File: src/rtl/spi_frame_commit_pkg.sv
// Shared constants for the SPI frame sequencer: FSM encoding, frame byte map, default length.
package spi_frame_commit_pkg;

  localparam int NBYTES_DEF = 21;

  localparam logic [1:0] ST_IDLE   = 2'd0;
  localparam logic [1:0] ST_RECV   = 2'd1;
  localparam logic [1:0] ST_DRAIN  = 2'd2;
  localparam logic [1:0] ST_COMMIT = 2'd3;

  localparam int OFS_VEL0  = 0;
  localparam int OFS_VEL1  = 2;
  localparam int OFS_VEL2  = 4;
  localparam int OFS_VEL3  = 6;
  localparam int OFS_DOUT  = 8;
  localparam int OFS_DIRT  = 10;
  localparam int OFS_STEPT = 11;
  localparam int OFS_PWM   = 12;
  localparam int OFS_DPOL  = 13;
  localparam int OFS_CSUM  = NBYTES_DEF - 1;

  // The watchdog request rides in the high dout byte.
  localparam int OFS_WDT = 9;
  localparam int WDT_BIT = 6;

  // Increment that sticks at the top of the 8-bit range.
  function automatic logic [7:0] sat_inc8(input logic [7:0] v);
    return (v == 8'hFF) ? v : v + 8'd1;
  endfunction

endpackage

File: src/rtl/spi_shadow_regfile.sv
// Shadow byte store for one frame plus the running XOR of every byte written since the last clear.
module spi_shadow_regfile
  import spi_frame_commit_pkg::*;
#(
  parameter int NBYTES = OFS_CSUM + 1
) (
  input  logic                   clk,
  input  logic                   rst_n,
  input  logic                   clear,
  input  logic                   wr_en,
  input  logic [4:0]             wr_idx,
  input  logic [7:0]             wr_data,
  output logic [NBYTES-1:0][7:0] mem,
  output logic [7:0]             acc
);

  // Store each accepted byte at its frame position; contents survive until overwritten.
  always_ff @(posedge clk or negedge rst_n) begin
    if (!rst_n) begin
      mem <= '0;
    end else if (wr_en) begin
      mem[wr_idx] <= wr_data;
    end
  end

  // Running checksum, restarted at every frame start.
  always_ff @(posedge clk or negedge rst_n) begin
    if (!rst_n) begin
      acc <= 8'h00;
    end else if (clear) begin
      acc <= 8'h00;
    end else if (wr_en) begin
      acc <= acc ^ wr_data;
    end
  end

endmodule

File: src/rtl/spi_frame_commit.sv
// Frame sequencer: collects SPI bytes into a shadow and commits all live registers at once,
// only for complete, in-order frames with a good checksum.
module spi_frame_commit
  import spi_frame_commit_pkg::*;
#(
  parameter int F      = 11,
  parameter int T      = 5,
  parameter int O      = 16,
  parameter int NBYTES = NBYTES_DEF
) (
  input  logic         clk,
  input  logic         rst_n,
  input  logic         frame_start,
  input  logic         frame_end,
  input  logic         byte_valid,
  input  logic [7:0]   byte_data,
  input  logic [4:0]   byte_idx,
  output logic         snap,
  output logic [F:0]   vel0,
  output logic [F:0]   vel1,
  output logic [F:0]   vel2,
  output logic [F:0]   vel3,
  output logic [O-1:0] dout,
  output logic [T-1:0] dirtime,
  output logic [T-1:0] steptime,
  output logic [1:0]   tap,
  output logic         spolarity,
  output logic [3:0]   dpolarity,
  output logic [7:0]   pwm,
  output logic         commit,
  output logic         wdt_kick,
  output logic [7:0]   err_cnt
);

  localparam logic [5:0] NB = 6'(NBYTES);

  logic [1:0]              state;
  logic [1:0]              state_nxt;
  logic [5:0]              count;
  logic [5:0]              count_nxt;
  logic [7:0]              acc;
  logic [7:0]              acc_nxt;
  logic [NBYTES-1:0][7:0]  shadow;
  logic                    in_recv;
  logic                    idx_ok;
  logic                    accept;
  logic                    byte_bad;
  logic                    frame_ok;
  logic                    restart;
  logic                    err_inc;
  logic                    snap_pending;
  logic                    unused_shadow_bits;

  // Reserved bytes and the bits above each field are stored but never decoded.
  assign unused_shadow_bits = ^shadow;

  assign in_recv   = (state == ST_RECV);
  assign idx_ok    = ({1'b0, byte_idx} == count) && (count < NB);
  assign accept    = in_recv && byte_valid && idx_ok && !frame_start;
  assign byte_bad  = in_recv && byte_valid && !idx_ok && !frame_start;
  assign acc_nxt   = accept ? (acc ^ byte_data) : acc;
  assign count_nxt = accept ? (count + 6'd1) : count;
  // A byte arriving with frame_end is counted before the frame is judged.
  assign frame_ok  = !byte_bad && (count_nxt == NB) && (acc_nxt == 8'h00);

  // Snapshot fires with frame_start, or one cycle late if it collided with a commit.
  assign snap = rst_n && ((frame_start && (state != ST_COMMIT)) || snap_pending);

  spi_shadow_regfile #(.NBYTES(NBYTES)) u_shadow (
    .clk     (clk),
    .rst_n   (rst_n),
    .clear   (restart),
    .wr_en   (accept),
    .wr_idx  (byte_idx),
    .wr_data (byte_data),
    .mem     (shadow),
    .acc     (acc)
  );

  // Next-state decision, frame restarts and error events.
  always_comb begin
    state_nxt = state;
    restart   = 1'b0;
    err_inc   = 1'b0;
    case (state)
      ST_IDLE: begin
        if (frame_start) begin
          state_nxt = ST_RECV;
          restart   = 1'b1;
        end
      end
      ST_RECV: begin
        if (frame_start) begin
          state_nxt = ST_RECV;
          restart   = 1'b1;
          err_inc   = 1'b1;
        end else if (frame_end) begin
          if (frame_ok) begin
            state_nxt = ST_COMMIT;
          end else begin
            state_nxt = ST_IDLE;
            err_inc   = 1'b1;
          end
        end else if (byte_bad) begin
          state_nxt = ST_DRAIN;
        end
      end
      ST_DRAIN: begin
        if (frame_start) begin
          state_nxt = ST_RECV;
          restart   = 1'b1;
          err_inc   = 1'b1;
        end else if (frame_end) begin
          state_nxt = ST_IDLE;
          err_inc   = 1'b1;
        end
      end
      default: begin
        if (frame_start) begin
          state_nxt = ST_RECV;
          restart   = 1'b1;
        end else begin
          state_nxt = ST_IDLE;
        end
      end
    endcase
  end

  // State register, byte counter and deferred snapshot flag.
  always_ff @(posedge clk or negedge rst_n) begin
    if (!rst_n) begin
      state        <= ST_IDLE;
      count        <= 6'd0;
      snap_pending <= 1'b0;
    end else begin
      state        <= state_nxt;
      count        <= restart ? 6'd0 : count_nxt;
      snap_pending <= (state == ST_COMMIT) && frame_start;
    end
  end

  // Rejected-frame counter, saturating.
  always_ff @(posedge clk or negedge rst_n) begin
    if (!rst_n) begin
      err_cnt <= 8'h00;
    end else if (err_inc) begin
      err_cnt <= sat_inc8(err_cnt);
    end
  end

  // Live registers: all fields load from the shadow together in the commit cycle.
  always_ff @(posedge clk or negedge rst_n) begin
    if (!rst_n) begin
      vel0      <= '0;
      vel1      <= '0;
      vel2      <= '0;
      vel3      <= '0;
      dout      <= '0;
      dirtime   <= '0;
      steptime  <= '0;
      tap       <= '0;
      spolarity <= 1'b0;
      dpolarity <= '0;
      pwm       <= '0;
      commit    <= 1'b0;
      wdt_kick  <= 1'b0;
    end else begin
      commit   <= (state == ST_COMMIT);
      wdt_kick <= (state == ST_COMMIT) && shadow[OFS_WDT][WDT_BIT];
      if (state == ST_COMMIT) begin
        vel0      <= {shadow[OFS_VEL0+1][F-8:0], shadow[OFS_VEL0]};
        vel1      <= {shadow[OFS_VEL1+1][F-8:0], shadow[OFS_VEL1]};
        vel2      <= {shadow[OFS_VEL2+1][F-8:0], shadow[OFS_VEL2]};
        vel3      <= {shadow[OFS_VEL3+1][F-8:0], shadow[OFS_VEL3]};
        dout      <= {shadow[OFS_DOUT+1][O-9:0], shadow[OFS_DOUT]};
        spolarity <= shadow[OFS_DIRT][7];
        dirtime   <= shadow[OFS_DIRT][T-1:0];
        tap       <= shadow[OFS_STEPT][7:6];
        steptime  <= shadow[OFS_STEPT][T-1:0];
        pwm       <= shadow[OFS_PWM];
        dpolarity <= shadow[OFS_DPOL][3:0];
      end
    end
  end

endmodule

File: config.mk
export PLATFORM = ihp-sg13g2
export DESIGN_NAME = spi_frame_commit
export DESIGN_NICKNAME = d
export VERILOG_FILES = /design/src/rtl/spi_frame_commit_pkg.sv /design/src/rtl/spi_shadow_regfile.sv /design/src/rtl/spi_frame_commit.sv
export SDC_FILE = /design/constraint.sdc
export NUM_CORES = 1
export LEC_CHECK = 0
export BUFFER_PORTS_ARGS = -buffer_cell sg13g2_buf_4
export CAP_MARGIN = 20
export CORE_ASPECT_RATIO = 2
export CORE_MARGIN = 20
export CORE_UTILIZATION = 61
export DETAILED_ROUTE_END_ITERATION = 10
export PLACE_DENSITY = 0.85
export SLEW_MARGIN = 20
export SYNTH_ARGS = -nofsm -noshare
export SYNTH_HDL_FRONTEND = slang
export SYNTH_SLANG_ARGS = --single-unit
File: constraint.sdc
create_clock -name clk -period 2.49 [get_ports clk]
set_input_delay 0.1245 -clock clk [delete_from_list [all_inputs] [get_ports clk]]
set_output_delay 0.1245 -clock clk [all_outputs]
set_load 0.005 [all_outputs]
==> results.yml <==
synth:
  synth_cells: 612
  ys_types: 36
  netlist_area_mm2: 0.0155
  seq_area_frac_synth_pct: 64.8
  ys_ff_latch: 205
  syn_nets: 630
  synth.avg_cell_area_um2: 25.3
  ys.flop_type: "dfrbpq_1"
  yosysWarnings: 1
die:
  die_area_mm2: 0.0405
  initial_core_util_pct: 63.0
  n_tap_cell: 0
  die_h_um: 265
  pin_count: 118
  num_rows: 58
  core_area_mm2: 0.0246
  die_w_um: 153
routing:
  detail-route-antenna-nets: 0
  wl_per_cell_um: 36.1
  vias: 5324
  drc: 0
  firstDrtPassIters: 4
  via_per_inst: 6.76
  drtIter0Drc: 258
  wl_um: 28400
setup_path:
  reg2reg_to: "err_cnt[6]"
  worstSetupPathType: "reg2reg"
  end_kind: "flop"
  crit_path_top_delay_cell: "nand4_1"
  cp_max_fo: 7
  crit_family: "simple AND/OR/NAND/NOR gates"
  required_ps: 2670
  rrSetupSlack_ps: 210
  reg2reg_from: "count[4]"
  cp.arrival_ps: 2460
  critPathBufInv: 0
  crit_chain: "or2_1, o21ai_1, and2_1, nand3_1, a221oi_1, nand4_1, nand4_1, mux2_1"
  critPathLaunchType: "flop"
  cp_common_cell: "nand4_1"
  crit_start: "count[4]"
  reg2reg_depth: 8
  max_stage_delay_ps: 440
layout:
  multi_input_area_mm2: 0.00498
  final_common_cell: "dfrbpq_1"
  regArea_mm2: 0.0100
  fin_cells: 787
  final_cell_mix: "dfrbpq_1 (205), mux2_1 (180), buf_4 (117), buf_1 (68), nor2_1 (29)"
  fillCellCount: 912
  final_nets: 804
  syn_to_final_growth_pct: 20.6
  n_antenna_cell: 0
  fin_area_mm2: 0.0187
  drive_above_1_share_pct: 20.5
global_route:
  grt_usage_pct: 9.39
  grt_pass1_wl_um: 42700
  antenna_found_initial: 0
  grt_max_degree: 9
  overflow: 0
  grt_pass1_vias: 5517
timing:
  finalMaxSlewViolations: 0
  setup_viol: 0
  min_period_over_period_pct: 91.7
  max_slew_margin_pct: 80.4
  fin_tns_setup_ps: 0
  drv_fanout: 0
  tightest_slew_ps: 491
  hold_viol_final: 0
  fmax_mhz: 438
  post-route-min-period_ps: 2280
  finClkSkew_ps: 11.0
  rsz0062_at_grt: "false"
cts:
  cts.path.max_buffers: 3
  clk_latency_ps: 300
  ctsResizeCount: 0
  cts-htree-levels: 2
  numCtsBuffers: 31
  cts_tree: "done"
  cts.sinks: 205
  clk_pin_slew_worst_paths_ps: 30
  clock-root-buffer: "buf_8"
flow_run:
  cap_violations: 0
pwr:
  power_density_mw_per_mm2: 408
  power.leakage_nw: 534
  ir_drop_mv: 7.59
  p_total_w: 0.00764
placed_design:
  placed_cells: 752
  place_area_mm2: 0.0173
  gp_congestion: 0.548
  port-buffer-count: 117
  dp_hpwl_um: 21900
min_path:
  min_path_type: "in2async"
status:
  status: "finished, final reports clean"
==> worst max-delay path by stage <==
| stage | cells after the start | end | slack [ps] |
|---|---|---|---|
| 2_1_floorplan | 10 | err_cnt[6] | 870 |
| 3_3_place_gp | 8 | err_cnt[4] | 530 |
| 3_5_place_dp | 8 | err_cnt[6] | 300 |
| 4_1_cts | 8 | err_cnt[6] | 290 |
| 5_1_grt | 8 | err_cnt[6] | 120 |
| 6_report | 8 | err_cnt[6] | 210 |
==> final cells by class <==
type	count	area share, %
flip-flops and latches	205	53.7
inverters	9	0.272
multi-input cells	353	26.7
repair buffers	186	11.8
clock buffers	34	7.55
==> cell families (layout without fill, tap and decap cells) <==
| kind of cell | after synthesis | in the layout | synth area share [%] |
|---|---|---|---|
| DFF | 205 | 205 | 64.8 |
| muxes | 180 | 180 | 21.1 |
| and+or+nand+nor | 132 | 132 | 7.83 |
| buffers and inverters | 54 | 229 | 3.08 |
| AOI/OAI and AO/OA | 21 | 21 | 1.38 |
| xor gates and xnor gates | 20 | 20 | 1.87 |
==> synth_stat cells, types with 2 or more instances <==
cell type | instances | area (um2)
or2_1 | 7 | 63.5
a221oi_1 | 2 | 29.0
and3_1 | 4 | 50.8
nor2_2 | 2 | 21.8
o21ai_1 | 9 | 81.6
nand4_1 | 18 | 196
nand2b_1 | 3 | 27.2
nor2b_1 | 5 | 45.4
nand3b_1 | 4 | 50.8
nand2_1 | 26 | 189
a21o_1 | 2 | 25.4
buf_2 | 5 | 45.4
a21oi_1 | 5 | 45.4
a22oi_1 | 3 | 32.5
nand3_1 | 13 | 118
mux2_1 | 180 | 3270
dfrbpq_1 | 205 | 10000
inv_1 | 8 | 43.5
and4_2 | 2 | 32.7
buf_1 | 33 | 240
nor3_2 | 2 | 32.7
xnor2_1 | 10 | 145
xor2_1 | 10 | 145
buf_4 | 5 | 72.6
nor2_1 | 29 | 210
nor3_1 | 4 | 36.3
and2_1 | 7 | 63.5
==> state kept, by name, indices dropped and copies added, names as in the netlist, 6 cells and up <==
register / cells
vel1: 12
vel2: 12
vel3: 12
dout: 16
u_shadow.acc: 8
u_shadow.mem: 89
vel0: 12
count: 6
pwm: 8
err_cnt: 8
==> power by group <==
group / switching, W / total [W] / internal [W]
combinational: 0.000167 / 0.000322 / 0.000154
clock: 0.000913 / 0.00271 / 0.00180
sequential: 0.0000492 / 0.00460 / 0.00455
==> routing by layer <==
| layer | routed length [um] | vias to the layer above | track usage (%) |
|---|---|---|---|
| Metal4 | 880 | 6 | 0.411 |
| Metal1 | - | 2657 | - |
| Metal2 | 16200 | 2532 | 26.1 |
| Metal5 | 14 | - | 0 |
| Metal3 | 11300 | 129 | 12.9 |
==> worst reg2reg max path: cells and delay by family, from the launching register on <==
family,cells,stage delay (ps)
AOI/OAI and AO/OA,2,550
DFF,1,210
muxes,1,200
and+or+nand+nor,5,1210
==> stage by stage <==
step | hold slack, ps | worst slack, ps | util [%]
after detailed placement | 294 | 296 | 70.1
after global placement | 283 | 530 | 70.1
after CTS | 34.2 | 286 | 75.9
final | 49.6 | 207 | 75.9
after global routing | 26.7 | 117 | 75.9
after floorplan | 222 | 867 | -
==> what timing repair did <==
action / in CTS / in global routing
endpoints found under the hold margin: 1 / 0
setup buffers: 0 / 0
endpoints found under the setup margin: 0 / 0
hold buffers: 1 / 0
Power figures use the tool's default switching activity.
